**config.mk**
```make
export PLATFORM = ihp-sg13g2
export DESIGN_NAME = databus_rr_arbiter
export DESIGN_NICKNAME = d
export VERILOG_FILES = /design/src/rtl/databus_arb_pkg.sv /design/src/rtl/databus_rr_picker.sv /design/src/rtl/databus_rr_arbiter.sv
export SDC_FILE = /design/constraint.sdc
export NUM_CORES = 1
export LEC_CHECK = 0
export ABC_AREA = 0
export BUFFER_PORTS_ARGS = -buffer_cell sg13g2_buf_2
export CORE_AREA = 20 20 154 157
export CTS_CLUSTER_SIZE = 4
export DETAILED_ROUTE_END_ITERATION = 16
export DIE_AREA = 0 0 174 177
export PLACE_DENSITY_LB_ADDON = 0.05
export SYNTH_ARGS = -nofsm -noshare
export SYNTH_HDL_FRONTEND = slang
export SYNTH_HIERARCHICAL = 1
export SYNTH_SLANG_ARGS = --single-unit
```
**constraint.sdc**
```tcl
create_clock -name clk -period 1.9 [get_ports clk]
set_input_delay 0 -clock clk [delete_from_list [all_inputs] [get_ports clk]]
set_output_delay 0 -clock clk [all_outputs]
set_load 0.1 [all_outputs]
```
**src/rtl/databus_arb_pkg.sv**
```systemverilog
// Shared types and helpers for the databus round-robin arbiter.
//   arb_state_e : arbiter FSM state (IDLE, BUSY)
//   GRANT_NONE  : all-zero grant vector, wide enough for the largest N_REQ
//   ptr_width() : width of the rr pointer / grant index ($clog2, minimum 1)
package databus_arb_pkg;

  typedef enum logic [0:0] {
    IDLE = 1'b0,
    BUSY = 1'b1
  } arb_state_e;

  localparam int unsigned MAX_REQ = 16;
  localparam logic [MAX_REQ-1:0] GRANT_NONE = '0;

  function automatic int unsigned ptr_width(input int unsigned n);
    return (n <= 2) ? 1 : $clog2(n);
  endfunction

endpackage

```
**src/rtl/databus_rr_picker.sv**
```systemverilog
// Combinational grant picker: rotate the valid vector so the rr pointer sits at bit 0,
// priority-encode the lowest set bit, then un-rotate back to a requester index.
// Optional macro DATABUS_ARB_PRIORITY_EN adds prio_mask; any valid requester with its
// prio bit set wins (lowest index first), bypassing the rotation.
// Ports:
//   valid     in  N_REQ  request vector
//   rr_ptr    in  PTR_W  round-robin start index
//   prio_mask in  N_REQ  priority requesters (DATABUS_ARB_PRIORITY_EN only)
//   grant     out N_REQ  one-hot pick, zero if nothing valid
//   grant_idx out PTR_W  binary index of the pick
//   any_valid out 1      at least one requester valid
//   prio_hit  out 1      pick came from the priority path
module databus_rr_picker
  import databus_arb_pkg::*;
#(
  parameter int unsigned N_REQ = 4,
  parameter int unsigned PTR_W = ptr_width(N_REQ)
) (
  input  logic [N_REQ-1:0] valid,
  input  logic [PTR_W-1:0] rr_ptr,
`ifdef DATABUS_ARB_PRIORITY_EN
  input  logic [N_REQ-1:0] prio_mask,
`endif
  output logic [N_REQ-1:0] grant,
  output logic [PTR_W-1:0] grant_idx,
  output logic             any_valid,
  output logic             prio_hit
);

  logic [2*N_REQ-1:0] valid_dbl;
  logic [N_REQ-1:0]   rotated;
  logic [PTR_W-1:0]   rot_idx;
  logic [PTR_W:0]     unrot_sum;

  always_comb begin
    valid_dbl = {valid, valid};
    rotated   = N_REQ'(valid_dbl >> rr_ptr);

    // Descending scan so the lowest set bit is the last (winning) write.
    rot_idx = '0;
    for (int i = N_REQ - 1; i >= 0; i--) begin
      if (rotated[i]) begin
        rot_idx = PTR_W'(i);
      end
    end

    // Explicit modulo: sum of two indices is below 2*N_REQ.
    unrot_sum = {1'b0, rot_idx} + {1'b0, rr_ptr};
    if (unrot_sum >= (PTR_W + 1)'(N_REQ)) begin
      unrot_sum = unrot_sum - (PTR_W + 1)'(N_REQ);
    end

    any_valid = |valid;
    grant_idx = unrot_sum[PTR_W-1:0];
    prio_hit  = 1'b0;

`ifdef DATABUS_ARB_PRIORITY_EN
    for (int i = N_REQ - 1; i >= 0; i--) begin
      if (valid[i] && prio_mask[i]) begin
        grant_idx = PTR_W'(i);
        prio_hit  = 1'b1;
      end
    end
`endif

    grant = '0;
    if (any_valid) begin
      grant[grant_idx] = 1'b1;
    end
  end

endmodule

```
**src/rtl/databus_rr_arbiter.sv**
```systemverilog
// Round-robin arbiter sharing one unit-side databus master port among N_REQ requesters.
// A grant is taken in IDLE and held for the whole burst, until a beat with ready & last.
// Optional macro DATABUS_ARB_PRIORITY_EN adds prio_mask_i; priority grants do not move
// the rr pointer.
// Ports:
//   clk, rst                   clock, synchronous active-high reset
//   req_valid_i / req_ready_o  per-requester valid and beat strobe
//   req_last_o                 per-requester last-beat strobe
//   req_addr_i/len_i/wdata_i/wstrb_i  packed per-requester command/write fields
//   req_rdata_o                read data broadcast to every requester
//   databus_*                  shared bus-side port (muxed from the granted requester)
//   grant_o                    one-hot current grant, zero when idle
//   busy_o                     high while a burst is granted
//   prio_mask_i                priority requesters (DATABUS_ARB_PRIORITY_EN only)
module databus_rr_arbiter
  import databus_arb_pkg::*;
#(
  parameter int unsigned N_REQ      = 4,
  parameter int unsigned AXI_ADDR_W = 32,
  parameter int unsigned AXI_DATA_W = 32,
  parameter int unsigned LEN_W      = 16
) (
  input  logic                            clk,
  input  logic                            rst,
  input  logic [N_REQ-1:0]                req_valid_i,
  output logic [N_REQ-1:0]                req_ready_o,
  output logic [N_REQ-1:0]                req_last_o,
  input  logic [N_REQ*AXI_ADDR_W-1:0]     req_addr_i,
  input  logic [N_REQ*LEN_W-1:0]          req_len_i,
  input  logic [N_REQ*AXI_DATA_W-1:0]     req_wdata_i,
  input  logic [N_REQ*AXI_DATA_W/8-1:0]   req_wstrb_i,
  output logic [AXI_DATA_W-1:0]           req_rdata_o,
  output logic                            databus_valid_o,
  input  logic                            databus_ready_i,
  output logic [AXI_ADDR_W-1:0]           databus_addr_o,
  output logic [LEN_W-1:0]                databus_len_o,
  output logic [AXI_DATA_W-1:0]           databus_wdata_o,
  output logic [AXI_DATA_W/8-1:0]         databus_wstrb_o,
  input  logic [AXI_DATA_W-1:0]           databus_rdata_i,
  input  logic                            databus_last_i,
`ifdef DATABUS_ARB_PRIORITY_EN
  input  logic [N_REQ-1:0]                prio_mask_i,
`endif
  output logic [N_REQ-1:0]                grant_o,
  output logic                            busy_o
);

  localparam int unsigned PTR_W  = ptr_width(N_REQ);
  localparam int unsigned STRB_W = AXI_DATA_W / 8;

  arb_state_e       state_q, state_d;
  logic [N_REQ-1:0] grant_q, grant_d;
  logic [PTR_W-1:0] gidx_q, gidx_d;
  logic [PTR_W-1:0] rr_ptr_q, rr_ptr_d;
  logic             prio_q, prio_d;
  logic             busy;

  logic [N_REQ-1:0] pick_grant;
  logic [PTR_W-1:0] pick_idx;
  logic             pick_any;
  logic             pick_prio;
  logic [PTR_W-1:0] rr_after;

  databus_rr_picker #(
    .N_REQ (N_REQ),
    .PTR_W (PTR_W)
  ) u_picker (
    .valid     (req_valid_i),
    .rr_ptr    (rr_ptr_q),
`ifdef DATABUS_ARB_PRIORITY_EN
    .prio_mask (prio_mask_i),
`endif
    .grant     (pick_grant),
    .grant_idx (pick_idx),
    .any_valid (pick_any),
    .prio_hit  (pick_prio)
  );

  assign busy     = (state_q == BUSY);
  // Compare-based wrap so non-power-of-two N_REQ rotates correctly.
  assign rr_after = (gidx_q == PTR_W'(N_REQ - 1)) ? '0 : gidx_q + 1'b1;

  always_comb begin
    state_d  = state_q;
    grant_d  = grant_q;
    gidx_d   = gidx_q;
    rr_ptr_d = rr_ptr_q;
    prio_d   = prio_q;
    unique case (state_q)
      IDLE: begin
        if (pick_any) begin
          state_d = BUSY;
          grant_d = pick_grant;
          gidx_d  = pick_idx;
          prio_d  = pick_prio;
        end
      end
      BUSY: begin
        if (databus_ready_i && databus_last_i) begin
          state_d = IDLE;
          grant_d = GRANT_NONE[N_REQ-1:0];
          if (!prio_q) begin
            rr_ptr_d = rr_after;
          end
        end
      end
      default: state_d = IDLE;
    endcase
  end

  always_ff @(posedge clk) begin
    if (rst) begin
      state_q  <= IDLE;
      grant_q  <= GRANT_NONE[N_REQ-1:0];
      gidx_q   <= '0;
      rr_ptr_q <= '0;
      prio_q   <= 1'b0;
    end else begin
      state_q  <= state_d;
      grant_q  <= grant_d;
      gidx_q   <= gidx_d;
      rr_ptr_q <= rr_ptr_d;
      prio_q   <= prio_d;
    end
  end

  // Bus-side mux; everything reads zero while idle so stale gidx_q never leaks.
  always_comb begin
    databus_valid_o = 1'b0;
    databus_addr_o  = '0;
    databus_len_o   = '0;
    databus_wdata_o = '0;
    databus_wstrb_o = '0;
    if (busy) begin
      databus_valid_o = req_valid_i[gidx_q];
      databus_addr_o  = req_addr_i[gidx_q*AXI_ADDR_W +: AXI_ADDR_W];
      databus_len_o   = req_len_i[gidx_q*LEN_W +: LEN_W];
      databus_wdata_o = req_wdata_i[gidx_q*AXI_DATA_W +: AXI_DATA_W];
      databus_wstrb_o = req_wstrb_i[gidx_q*STRB_W +: STRB_W];
    end
  end

  assign req_ready_o = grant_q & {N_REQ{databus_ready_i & busy}};
  assign req_last_o  = grant_q & {N_REQ{databus_ready_i & databus_last_i & busy}};
  assign req_rdata_o = databus_rdata_i;
  assign grant_o     = grant_q;
  assign busy_o      = busy;

endmodule

```
==> Word level (Yosys, flattened, before mapping) <==
Cells that the tools add are included.
{ "word_totals": {"ff_bits": 9, "latch_bits": 0, "mem_bits_rw": 0, "elab_cells": 52, "inputBits": 376, "mem_bits_ro": 0, "n_memories": 0, "output_inout_bits": 130} }
{ "classes": {"muxes": 21, "n_div": 0, "n_addsub": 3, "n_reduce_logical": 6, "eq_ne": 3, "shift": 5, "n_bitwise": 6, "order_cmp": 4, "n_mul": 0} }
{ "ops": {"columns": ["operator", "n"], "rows": [
  ["128-bit by 8-bit indexed part select with 32-bit output", 2],
  ["32-bit two-way mux", 2],
  ["64-bit by 7-bit indexed part select with 16-bit output", 1],
  ["16-bit two-way mux", 1],
  ["16-bit by 5-bit indexed part select with 4-bit output", 1],
  ["2-bit two-way mux", 6],
  ["4-bit two-way mux", 3],
  ["4-bit bitwise AND", 2],
  ["4-bit one-hot mux with 2 select lines", 1],
  ["8-bit by 2-bit right shift with 4-bit output", 1],
  ["2-bit by 3-bit less-than comparator with 1-bit output, second input constant", 2],
  ["2-bit AND reduction", 3],
  ["1-bit two-way mux", 5],
  ["4-bit OR reduction", 1],
  ["2-bit by 2-bit adder with 3-bit output", 1],
  ["1-bit bitwise AND", 3],
  ["3-bit greater-or-equal comparator, second input constant", 1],
  ["2-bit by 1-bit adder with 2-bit output, second input constant", 1],
  ["1-bit binary-select mux with 2-bit select", 1],
  ["1-bit demux with 2-bit select", 1],
  ["2-bit equality test, second input constant", 1],
  ["2-bit by 1-bit greater-or-equal comparator with 1-bit output, second input constant", 1],
  ["1-bit logical AND", 2],
  ["2-bit by 1-bit inequality test with 1-bit output, second input constant", 1],
  ["4 further kinds", 4]
]} }

==> Depth between registers and ports, before layout <==
Gate-level depths: netlist (run 1).
{ "logic_depth": {"ltp_word": 14, "depth_mapped": 6, "mapped_depth_nobuf": 6} }

==> Modules after synthesis <==
Netlist (run 1), hierarchy kept.
{ "modules_own_cells": {"columns": ["module", "area_each_um2", "seq_area_each_um2", "instances", "cells_per_inst"], "rows": [
  ["databus_rr_arbiter", 5724.4, 489.9, 1, 291],
  ["databus_rr_picker", 333.8, 0.0, 1, 35]
]} }

==> Worst setup path after synthesis (run 1) <==
OpenSTA, ideal clock, no wires.
{ "synth_path": {"kind": "reg-to-output", "start": "register state_q (netlist: busy_o)", "end": "output port req_last_o[0]", "path_slack_ns": 0.584, "n_path_buf": 3, "arrival_ns": 1.316, "t_required_ns": 1.900, "stages_incl_launch_ff": 7, "path_cell_list": "dfrbpq_1 buf_8 and2_1 buf_2 and2_1 buf_2 and2_1"} }
{ "synth_between": {"elab_chain_cells": 2} }
{ "synth_lines": {"columns": ["element", "line_no", "rtl"], "rows": [
  ["start, declared", "databus_rr_arbiter.sv:51", "arb_state_e state_q, state_d;"],
  ["start signal, assigned", "databus_rr_arbiter.sv:119", "state_q <= state_d;"],
  ["1-bit bitwise AND", "databus_rr_arbiter.sv:144", "assign req_last_o = grant_q & {N_REQ{databus_ready_i & databus_last_i & busy}};"],
  ["4-bit bitwise AND", "databus_rr_arbiter.sv:144", null],
  ["end, declared", "databus_rr_arbiter.sv:27", "output logic [N_REQ-1:0] req_last_o,"]
]} }
Every way passes these cells.

==> Final worst setup path (run 1) <==
{ "layout_path": {"start": "register gidx_q[0]", "end": "output port databus_wdata_o[3]"} }
{ "layout_between": {"elab_chain_cells": 2} }
{ "layout_lines": {"columns": ["element", "line_no", "rtl"], "rows": [
  ["start, declared", "databus_rr_arbiter.sv:53", "logic [PTR_W-1:0] gidx_q, gidx_d;"],
  ["start signal, assigned", "databus_rr_arbiter.sv:121", "gidx_q <= gidx_d;"],
  ["128-bit by 8-bit indexed part select with 32-bit output", "databus_rr_arbiter.sv:138", "databus_wdata_o = req_wdata_i[gidx_q*AXI_DATA_W +: AXI_DATA_W];"],
  ["32-bit two-way mux", "databus_rr_arbiter.sv:134", "if (busy) begin"],
  ["end, declared", "databus_rr_arbiter.sv:37", "output logic [AXI_DATA_W-1:0] databus_wdata_o,"]
]} }
Every way passes these cells.

==> results.rst, run 1 <==
.. list-table::
   :header-rows: 1

   * - Metric
     - Value
   * - Largest net degree at the start of global routing
     - 9
   * - Clock tree root driver cell
     - buf_4
   * - Wl on Metal2
     - between 15 and 20 mm
   * - Vias per cell
     - 5.66
   * - Fmax
     - between 700 and 800 MHz
   * - Cell taking the most area after synthesis
     - mux4_1
   * - Endpoints failing hold
     - 0
   * - Register-to-register path setup slack
     - approximately 790 ps
   * - Final Wtd Congestion
     - just over 0.7
   * - Number of setup violations in the final report
     - 0
   * - Endpoint class of the critical path
     - primary output
   * - Number of optimization iterations in the first detailed-route pass
     - 4
   * - Arrival @ worst endpoint
     - approximately 1400 ps
   * - Worst clock skew
     - around 2.7 ps
   * - HPWL after DPL
     - around 29 mm
   * - Max-fanout violation count
     - 0
   * - Top cell types by occurrence after synthesis
     - and2_1 (95), mux4_1 (85), buf_1 (42)
   * - Endpoint required time on the critical path
     - 1900 ps
   * - Worst IR Drop VDD
     - 2.52 mV
   * - Number of port buffers
     - around 440
   * - Total Nets Final
     - about 1100
   * - Worst-path cell with the longest stage delay
     - mux4_1
   * - LEAKAGE
     - approximately 550 nW
   * - Crit start category
     - flip-flop
   * - Number of antenna violations at the first check in global routing
     - 0
   * - RSZ-0062 raised after global routing
     - no
   * - Number of cells produced by synthesis
     - 326
   * - Total CTS buffers
     - 3
   * - Portion of synthesized cell area occupied by the leading cell type
     - 0.535
   * - Layout filler cell count
     - around 950
   * - Number of antenna diodes
     - 0
   * - Hold_buf cts
     - 1
   * - Number of global-route vias before repair
     - roughly 4600
   * - Most used cell, CP
     - buf_2
   * - Max Slew Vio Count
     - 0
   * - Time the worst path needs with I/O delays and setup
     - between 1000 and 1500 ps
   * - Die Y
     - approximately 180 um
   * - Largest fanout on the critical path
     - 8
   * - Residual DRC count
     - 0
   * - Clock latency of the later-clocked register in the worst-skew pair
     - approximately 170 ps
   * - Synthesis-to-layout area growth
     - 74.3%
   * - Number of top-level pins
     - roughly 500
   * - Total vias in the final route
     - roughly 4300
   * - Final hold slack
     - ~0.082 ps
   * - Clock tree from TritonCTS
     - built
   * - Total power density per cell area
     - 182 nW/um2
   * - Buffer and inverter count on the worst path
     - 3
   * - DRT Wirelength
     - just over 30 mm
   * - Total number of tap cells
     - 0
   * - Fraction of the core area covered by cells at the end of the flow
     - 0.598
   * - Total of cells resized after clock tree synthesis
     - 0
   * - Worst Tran Pin Value
     - 348 ps
   * - Detail Route Antenna Nets
     - 0
   * - Proportion of layout cells with a drive suffix above 1
     - 0.602
   * - Wire length of the first global-routing pass
     - ~42 mm
   * - Post-CTS Setup Bufs
     - 0
   * - Main synth FF type
     - dfrbpq_1
   * - Outcome
     - complete, no violations
   * - Cells along the critical path
     - buf_2 > buf_2 > mux4_1 > and2_1 > buf_2
   * - Routed length on Metal3
     - between 10 and 15 mm
   * - Worst stage delay on the critical path
     - around 280 ps
   * - Global-route congestion overflow total
     - 0
   * - Crit-path leading delay family
     - buffers and inverters
   * - Starting density of the core
     - 0.343
   * - Worst Setup Path Type
     - reg2out
   * - Average wire per cell in the routed design
     - ~40 um
   * - Number of synthesized register bits
     - 10
   * - Count of routing violations after the opening detailed-route iteration
     - roughly 280
   * - Total Neg Setup Slack
     - 0 ps
   * - Core Footprint
     - between 15000 and 20000 um2
   * - Count of different cell masters after synthesis
     - 29
   * - Max capacitance violation total
     - 0
   * - Clock transition at the registers of the reported paths
     - 40 ps
   * - H-tree Lvls
     - 1
   * - Deepest clock path buffer count
     - 2
   * - Top cells by area in the synthesized netlist
     - mux4_1 (53%), and2_1 (14%), dfrbpq_1 (8.1%), buf_1 (5.0%), buf_8 (3.5%)
   * - Global-route total usage across every layer
     - 0.126
   * - Worst hold path type
     - in2out
   * - Die outline width
     - 174 um
   * - Area enclosed by the die boundary
     - 30800 um2
   * - Share of the cycle needed by the critical path after routing
     - 0.740
   * - Max transition margin
     - 0.861
   * - Site row count
     - 35
   * - Most frequent cell after synthesis
     - and2_1
   * - Yosys Warn Count
     - 4
   * - Sinks on the clock net
     - 10
   * - Post-Synthesis Cell Area
     - just over 6000 um2
   * - Syn_area_per_cell
     - roughly 19 um2
   * - Sequential share of the synthesized area
     - 0.0809
   * - Metal4 WL
     - between 700 and 800 um
[final cells by class]
class | count | area, um2 | area share
tie | 11 | 79.8 | 0.00756
inverter | 6 | 39.9 | 0.00378
timing repair buffer | 491 | 5230 | 0.495
multi-input combinational | 240 | 4680 | 0.443
clock buffer | 3 | 43.5 | 0.00412
sequential | 10 | 490 | 0.0464
[logic make-up (layout without fill, tap and decap cells)]
group           count (synthesis)  after routing  synth area share
flops                          10             10            0.0809
buf+inv                        74            500             0.145
mux                            86             86             0.538
other cells                     2             11           0.00240
xor+xnor                        1              1           0.00240
compound gates                 24             24            0.0401
simple gates                  129            129             0.192
[power breakdown]
part / internal, mW / switching [mW] / total [mW]
registers: 0.296 / 0.00887 / 0.305
logic: 0.678 / 0.833 / 1.51
clock network: 0.0579 / 0.0455 / 0.104
total: 1.03 / 0.887 / 1.92
[state kept, by name (all words and copies together) (netlist names)]
name      flops
rr_ptr_q      2
busy_o        1
grant_o       4
prio_q        1
gidx_q        2
[worst register-to-register path, delay by kind of cell, from the launching register on]
kind | cells | stage delay, ps
buffers and inverters | 1 | 160
DFF | 1 | 250
and+or+nand+nor | 2 | 510
AOI/OAI and AO/OA | 1 | 80
[layout by cell type, fill, tap and decap left out]
master	count
buf_2	426
and2_1	95
mux4_1	85
buf_1	40
buf_16	23
nand2_1	13
a21oi_1	11
dfrbpq_1	10
tiehi	10
o21ai_1	7
nand3_1	6
buf_4	4
inv_1	4
nand2b_1	3
nor2_1	3
or2_1	3
a221oi_1	3
or3_1	2
nor2b_2	2
a21o_1	2
nor3_1	1
xnor2_1	1
dlygate4sd3_1	1
mux2_1	1
inv_2	1
a22oi_1	1
or3_2	1
inv_4	1
tielo	1
[routing by layer]
layer | vias to the layer above | part of all wire | global-route usage
Metal4 | 0 | 0.025 | 0.00105
Metal1 | 2159 | - | -
Metal5 | - | 0 | 0
Metal2 | 2058 | 0.50 | 0.301
Metal3 | 91 | 0.47 | 0.213
[path summary, 6_finish.rpt]
kind	to	depth (start not counted)	from
max	databus_wdata_o[3]	5	gidx_q[0]$_SDFFE_PP0P_
max reg2reg	rr_ptr_q[1]$_SDFFE_PP0P_	4	busy_o$_SDFF_PP0_
min	req_rdata_o[3]	0	databus_rdata_i[3]
min reg2reg	rr_ptr_q[1]$_SDFFE_PP0P_	2	rr_ptr_q[1]$_SDFFE_PP0P_
[metrics by stage]
| step | std cells | area (um2) | setup WS, ps | power, mW |
|---|---|---|---|---|
| after detailed placement | 757 | 10500 | 653 | 1.82 |
| after global routing | 761 | 10600 | 402 | 1.98 |
| after CTS | 761 | 10600 | 460 | 1.93 |
| final | 761 | 10600 | 493 | 1.92 |
| after floorplan | 335 | 6120 | 584 | 1.41 |
| after global placement | 757 | 10500 | 699 | 1.81 |
(Power assumes the default switching activity.)
==> inputs of run 2 (changes only) <==
- CORE_AREA: 20 20 154 157 -> not set
- CORE_ASPECT_RATIO: not set -> 0.8
- CORE_MARGIN: not set -> 20
- CORE_UTILIZATION: not set -> 32
- DIE_AREA: 0 0 174 177 -> not set
- clock period: 1.9 -> 1.15 ns (I/O delays scaled with it)
==> run 2 against run 1 <==
  * Sequential power up 66%
  * Design area up 27%
  * Highest routed layer unchanged
  * Non-clock buffer count up 4
  * Largest power group unchanged
  * Die area up 2.6%
==> results.rst, run 2 (synthesis results as in run 1) <==
.. list-table::
   :header-rows: 1

   * - Metric
     - Value
   * - Vias per cell
     - 5.94 (was 5.66)
   * - Global-route congestion overflow total
     - 0 (unchanged)
   * - Leading cell type in the layout, fill and taps excluded
     - buf_2 (unchanged)
   * - Worst clock skew
     - 1.16 ps (was 2.66 ps)
   * - Detail Route Antenna Nets
     - 0 (unchanged)
   * - Max-fanout violation count
     - 0 (unchanged)
   * - Hold path start
     - databus_rdata_i[18] (was databus_rdata_i[3])
   * - Arrival @ worst endpoint
     - 1140 ps (was 1410 ps)
   * - Number of optimization iterations in the first detailed-route pass
     - 4 (unchanged)
   * - Sequential fraction of design power
     - 0.126 (was 0.159)
   * - Wire length of the first global-routing pass
     - 44.9 mm (was 41.5 mm)
   * - Total cell area at the placement stage
     - 13200 um2 (was 10500 um2)
   * - LEAKAGE
     - 500 nW (was 548 nW)
   * - Hold_buf cts
     - 0 (was 1)
   * - Worst hold path type
     - in2out (unchanged)
   * - Clock latency of the later-clocked register in the worst-skew pair
     - 130 ps (was 170 ps)
   * - Clock tree root driver cell
     - buf_8 (was buf_4)
   * - Site row count
     - 31 (was 35)
   * - Synthesis-to-layout area growth
     - 120% (was 74.3%)
   * - Time the worst path needs with I/O delays and setup
     - 1140 ps
   * - Routed length on Metal3
     - 16.2 mm (was 14.6 mm)
   * - Global-route total usage across every layer
     - 0.133 (was 0.126)
   * - Max Slew Vio Count
     - 0 (unchanged)
   * - Outcome
     - complete, no violations (unchanged)
   * - Number of port buffers
     - 441 (unchanged)
   * - Deepest clock path buffer count
     - 2 (unchanged)
   * - Die Y
     - 163 um (was 177 um)
   * - Largest net degree at the start of global routing
     - 9 (unchanged)
   * - Number of cells on the worst reg-to-reg path
     - 5 (was 4)
   * - Worst stage delay on the critical path
     - 250 ps (was 280 ps)
   * - Final Wtd Congestion
     - 0.675 (was 0.705)
   * - Area enclosed by the die boundary
     - 31600 um2 (was 30800 um2)
   * - Endpoints failing hold
     - 0 (unchanged)
   * - Number of global-route vias before repair
     - 4891 (was 4561)
   * - Reg-to-reg endpoint
     - grant_o[3]$_SDFFE_PP0P_ (was rr_ptr_q[1]$_SDFFE_PP0P_)
   * - Number of antenna violations at the first check in global routing
     - 0 (unchanged)
   * - Launching element of the worst setup path
     - gidx_q[0]$_SDFFE_PP0P_ (unchanged)
   * - Largest fanout on the critical path
     - 8 (unchanged)
   * - Number of antenna diodes
     - 0 (unchanged)
   * - Clock network power share
     - 0.074 (was 0.054)
   * - Number of flip-flops in the largest register
     - 4 (unchanged)
   * - Register-to-register path setup slack
     - 150 ps (was 790 ps)
   * - Core Footprint
     - 18000 um2 (was 17700 um2)
   * - Clock tree from TritonCTS
     - built (unchanged)
   * - Combinational Power Share
     - 0.800 (was 0.787)
   * - Metal4 WL
     - 1.09 mm (was 764 um)
   * - H-tree Lvls
     - 1 (unchanged)
   * - Total number of tap cells
     - 0 (unchanged)
   * - Die outline width
     - 194 um (was 174 um)
   * - Endpoint required time on the critical path
     - 1150 ps (was 1900 ps)
   * - Share of the cycle needed by the critical path after routing
     - 0.990
   * - Worst Setup Path Type
     - reg2out (unchanged)
   * - DRT Wirelength
     - 33.9 mm (was 31.1 mm)
   * - Max capacitance violation total
     - 0 (unchanged)
   * - Worst setup path endpoint
     - databus_wdata_o[10] (was databus_wdata_o[3])
   * - Critical R2R Launch
     - rr_ptr_q[1]$_SDFFE_PP0P_ (was busy_o$_SDFF_PP0_)
   * - Total vias in the final route
     - 4549 (was 4308)
   * - HPWL after DPL
     - 31.5 mm (was 29.0 mm)
   * - Average wire per cell in the routed design
     - 44.3 um (was 40.8 um)
   * - Number of setup violations in the final report
     - 0 (unchanged)
   * - Fin cells
     - 766 (was 761)
   * - Endpoint class of the critical path
     - primary output (unchanged)
   * - Highest routed layer
     - Metal4 (unchanged)
   * - Fraction of the core area covered by cells at the end of the flow
     - 0.742 (was 0.598)
   * - Sinks on the clock net
     - 10 (unchanged)
   * - Cells along the critical path
     - buf_4 > buf_4 > mux4_1 > and2_1 > buf_16 (was buf_2 > buf_2 > mux4_1 > and2_1 > buf_2)
   * - Summed area of non-filler cells in the final layout
     - 13400 um2 (was 10600 um2)
   * - Total CTS buffers
     - 3 (unchanged)
   * - Total power density per cell area
     - 300 nW/um2 (was 182 nW/um2)
   * - Crit start category
     - flip-flop (unchanged)
   * - Starting density of the core
     - 0.337 (was 0.343)
   * - Design internal power
     - 2.39 mW (was 1.03 mW)
   * - Leading cell types in the layout, fill and taps excluded
     - buf_2 (359), and2_1 (94), buf_16 (93) (was buf_2 (426), and2_1 (95), mux4_1 (85))
   * - Fmax
     - 878 MHz
   * - Clock transition at the registers of the reported paths
     - 30 ps (was 40 ps)
   * - RSZ-0062 raised after global routing
     - yes (was no)
   * - Worst Tran Pin Value
     - 310 ps (was 348 ps)
   * - Most used cell, CP
     - buf_4 (was buf_2)
   * - Max transition margin
     - 0.877 (was 0.861)
   * - Total Nets Final
     - 1143 (was 1139)
   * - Switching portion of total power
     - 0.404 (was 0.462)
   * - Residual DRC count
     - 0 (unchanged)
   * - Number of top-level pins
     - 506 (unchanged)
   * - Switching power
     - 1.62 mW (was 0.887 mW)
   * - Proportion of layout cells with a drive suffix above 1
     - 0.627 (was 0.602)
   * - Worst-path cell with the longest stage delay
     - mux4_1 (unchanged)
   * - Worst IR Drop VDD
     - 3.18 mV (was 2.52 mV)
   * - Final hold slack
     - 0.0817 ps (about the same)
   * - Placed insts
     - 762 (was 757)
   * - Count of routing violations after the opening detailed-route iteration
     - 217 (was 283)
   * - Wl on Metal2
     - 16.7 mm (was 15.7 mm)
==> run 2: worst max-delay path, delay by kind of cell, from the launching register on <==
family | cells | cell delay [ps]
buf+inv | 3 | 430
mux | 1 | 250
flops | 1 | 200
simple gates | 1 | 120
==> run 2: what timing repair did <==
action | in CTS | in global routing
setup buffers | 0 | 0
setup endpoints to repair | 16 | 34
gates resized for setup | 6 | 4
==> run 2: area by class of cell <==
class	instances	area, um2
sequential	10	492
timing repair buffer	495	7990
tie	11	79.8
fill	735	4640
multi-input combinational	240	4680
clock buffer	4	78.0
inverter	6	39.9
==> run 2: metrics by stage <==
step | total power [mW] | setup WS [ps] | setup TNS, ps
2_1_floorplan | 2.33 | 12.6 | 0
3_3_place_gp | 3.65 | 129 | 0
3_5_place_dp | 3.70 | 96.3 | 0
4_1_cts | 4.01 | -15.2 | -48.2
5_1_grt | 4.12 | -42.6 | -427
6_report | 4.00 | 11.6 | 0
==> run 2: routing by layer <==
layer | vias to the layer above | global-route usage
Metal5 | - | 0
Metal1 | 2169 | -
Metal4 | 0 | 0.0102
Metal2 | 2222 | 0.312
Metal3 | 158 | 0.222
==> run 2: worst min path at each step <==
stage,slack [ps],depth (start not counted),to
2_1_floorplan,160,3,gidx_q[0]$_SDFFE_PP0P_
3_3_place_gp,0.4,0,req_rdata_o[25]
3_5_place_dp,0.4,0,req_rdata_o[25]
4_1_cts,0.4,0,req_rdata_o[25]
5_1_grt,0.6,0,req_rdata_o[27]
6_report,0.08,0,req_rdata_o[18]
==> run 2: power by group through the flow <==
stage	clock network [mW]	registers [mW]	logic (mW)
after global routing	0.316	0.507	3.29
after detailed placement	0	0.509	3.19
after CTS	0.302	0.505	3.20
after floorplan	0	0.533	1.79
final	0.294	0.506	3.20
after global placement	0	0.508	3.15
==> inputs of run 3 (changes only) <==
- CTS_BUF_LIST: not set -> sg13g2_buf_8 sg13g2_buf_16
==> run 3 against run 2 <==
  * Critical path depth stayed put
  * Final cell count did not move
  * Power down 0.13%
==> results.rst, run 3 (synthesis results as in run 1) <==
.. list-table::
   :header-rows: 1

   * - Metric
     - Value
   * - Worst hold path type
     - in2out (unchanged)
   * - Number of optimization iterations in the first detailed-route pass
     - 4 (unchanged)
   * - Leading cell types in the layout, fill and taps excluded
     - buf_2 (359), and2_1 (94), buf_16 (93) (unchanged)
   * - Global Route Metal2 Usage
     - 0.312 (unchanged)
   * - Number of top-level pins
     - 506 (unchanged)
   * - GR Metal3 Demand/Resource
     - 0.222 (unchanged)
   * - Area enclosed by the die boundary
     - 31600 um2 (unchanged)
   * - Total Nets Final
     - 1143 (unchanged)
   * - Design internal power
     - 2.38 mW (was 2.39 mW)
   * - RSZ-0062 raised after global routing
     - yes (unchanged)
   * - Clock network power share
     - 0.072 (was 0.074)
   * - Wire length of the first global-routing pass
     - 44.9 mm (unchanged)
   * - Total CTS buffers
     - 3 (unchanged)
   * - Clock latency of the later-clocked register in the worst-skew pair
     - 130 ps (about the same)
   * - DRT Wirelength
     - 33.9 mm (unchanged)
   * - Worst IR Drop VDD
     - 3.18 mV (unchanged)
   * - Vias per cell
     - 5.94 (about the same)
   * - Count of routing violations after the opening detailed-route iteration
     - 217 (unchanged)
   * - Post-Place Setup Slack
     - 96.3 ps (unchanged)
   * - Core Footprint
     - 18000 um2 (unchanged)
   * - Total vias in the final route
     - 4548 (was 4549)
   * - Arrival @ worst endpoint
     - 1140 ps (about the same)
   * - Combinational Power Share
     - 0.801 (was 0.800)
   * - Number of antenna diodes
     - 0 (unchanged)
   * - Worst clock skew
     - 1.87 ps (was 1.16 ps)
   * - Global-route congestion overflow total
     - 0 (unchanged)
   * - Clock tree from TritonCTS
     - built (unchanged)
   * - Number of antenna violations at the first check in global routing
     - 0 (unchanged)
   * - Max transition margin
     - 0.877 (unchanged)
   * - Leading cell type in the layout, fill and taps excluded
     - buf_2 (unchanged)
   * - Starting density of the core
     - 0.337 (unchanged)
   * - Global-route total usage across every layer
     - 0.133 (unchanged)
   * - Max-fanout violation count
     - 0 (unchanged)
   * - Deepest clock path buffer count
     - 2 (unchanged)
   * - Number of flip-flops in the largest register
     - 4 (unchanged)
   * - Number of global-route vias before repair
     - 4891 (unchanged)
   * - Total Neg Setup Slack
     - 0 ps (unchanged)
   * - Proportion of layout cells with a drive suffix above 1
     - 0.627 (unchanged)
   * - Worst Tran Pin Value
     - 310 ps (unchanged)
   * - Number of port buffers
     - 441 (unchanged)
   * - Die outline width
     - 194 um (unchanged)
   * - Clock transition at the registers of the reported paths
     - 30 ps (about the same)
   * - HPWL after DPL
     - 31.5 mm (unchanged)
   * - GRT busiest layer
     - Metal2 (unchanged)
   * - Endpoint class of the critical path
     - primary output (unchanged)
   * - Final Wtd Congestion
     - 0.675 (unchanged)
   * - Die Y
     - 163 um (unchanged)
   * - Worst Setup Path Type
     - reg2out (unchanged)
   * - Synthesis-to-layout area growth
     - 120% (about the same)
   * - Largest fanout on the critical path
     - 8 (unchanged)
   * - Share of the cycle needed by the critical path after routing
     - 0.991 (was 0.990)
   * - Crit start category
     - flip-flop (unchanged)
   * - Max capacitance violation total
     - 0 (unchanged)
   * - Total number of tap cells
     - 0 (unchanged)
   * - Residual DRC count
     - 0 (unchanged)
   * - Sequential fraction of design power
     - 0.126 (about the same)
   * - Worst setup slack after layout
     - 10.3 ps (was 11.6 ps)
   * - Switching portion of total power
     - 0.405 (was 0.404)
   * - Max Slew Vio Count
     - 0 (unchanged)
   * - Layout filler cell count
     - 736 (was 735)
   * - Detail Route Antenna Nets
     - 0 (unchanged)
   * - Largest net degree at the start of global routing
     - 9 (unchanged)
   * - Switching power
     - 1.62 mW (about the same)
   * - H-tree Lvls
     - 1 (unchanged)
   * - Time the worst path needs with I/O delays and setup
     - 1140 ps (about the same)
   * - LEAKAGE
     - 500 nW (about the same)
   * - Endpoints failing hold
     - 0 (unchanged)
   * - Sinks on the clock net
     - 10 (unchanged)
   * - Site row count
     - 31 (unchanged)
   * - Post-CTS Setup Bufs
     - 0 (unchanged)
   * - Fmax
     - 877 MHz (was 878 MHz)
   * - Routing usage on Metal4
     - 0.0102 (unchanged)
   * - Total power density per cell area
     - 299 nW/um2 (was 300 nW/um2)
   * - Clock tree root driver cell
     - buf_8 (unchanged)
   * - Outcome
     - complete, no violations (unchanged)
   * - Average wire per cell in the routed design
     - 44.3 um (unchanged)
   * - Number of setup violations in the final report
     - 0 (unchanged)
   * - Endpoint required time on the critical path
     - 1150 ps (about the same)
[run 3: repair_timing]
item | CTS | global route
hold buffers | 0 | 0
endpoints found under the setup margin | 18 | 34
pin swaps | 0 | 0
endpoints found under the hold margin | 0 | 0
resized for setup | 6 | 4
[run 3: stage by stage]
stage / hold slack, ps / cells / cell area, um2 / util / total power [mW]
finish: 0.0817 / 766 / 13400 / 0.742 / 4.00
CTS: 0.398 / 766 / 13300 / 0.741 / 4.00
floorplan: 163 / 335 / 6130 / - / 2.33
global placement: 0.398 / 762 / 13200 / 0.736 / 3.65
detailed placement: 0.398 / 762 / 13200 / 0.736 / 3.70
global route: 0.633 / 766 / 13400 / 0.742 / 4.11
[run 3: worst paths after layout]
| kind | end | from | depth (start not counted) | slack, ps |
|---|---|---|---|---|
| max | databus_wdata_o[10] | gidx_q[0]$_SDFFE_PP0P_ | 5 | 10 |
| min | req_rdata_o[18] | databus_rdata_i[18] | 0 | 0.08 |
| max reg2reg | grant_o[3]$_SDFFE_PP0P_ | rr_ptr_q[1]$_SDFFE_PP0P_ | 5 | 150 |
| min reg2reg | grant_o[1]$_SDFFE_PP0P_ | grant_o[1]$_SDFFE_PP0P_ | 2 | 330 |
[run 3: power groups by stage]
stage	logic, mW	registers [mW]	clock network (mW)
after global placement	3.15	0.508	0
after global routing	3.29	0.507	0.309
final	3.20	0.506	0.289
after floorplan	1.79	0.533	0
after CTS	3.20	0.505	0.295
after detailed placement	3.19	0.509	0
[run 3: cell type report]
class,count,area (um2),share of cell area
inverter,6,39.9,0.00299
clock buffer,3,70.8,0.00530
sequential,10,492,0.0368
clock inverter,1,5.44,0.000408
timing repair buffer,495,7990,0.598
tie,11,79.8,0.00598
multi-input combinational,240,4680,0.350
[run 3: worst max-delay path, cell delays in order (launching register included)]
cell and delay (ps):
dfrbpq_1 200, buf_4 140, buf_4 180, mux4_1 250, and2_1 120, buf_16 110
[run 3: layer usage]
metal,share of wire,wire length [um]
Metal5,0,0
Metal4,0.032,1090
Metal3,0.48,16200
Metal2,0.49,16700
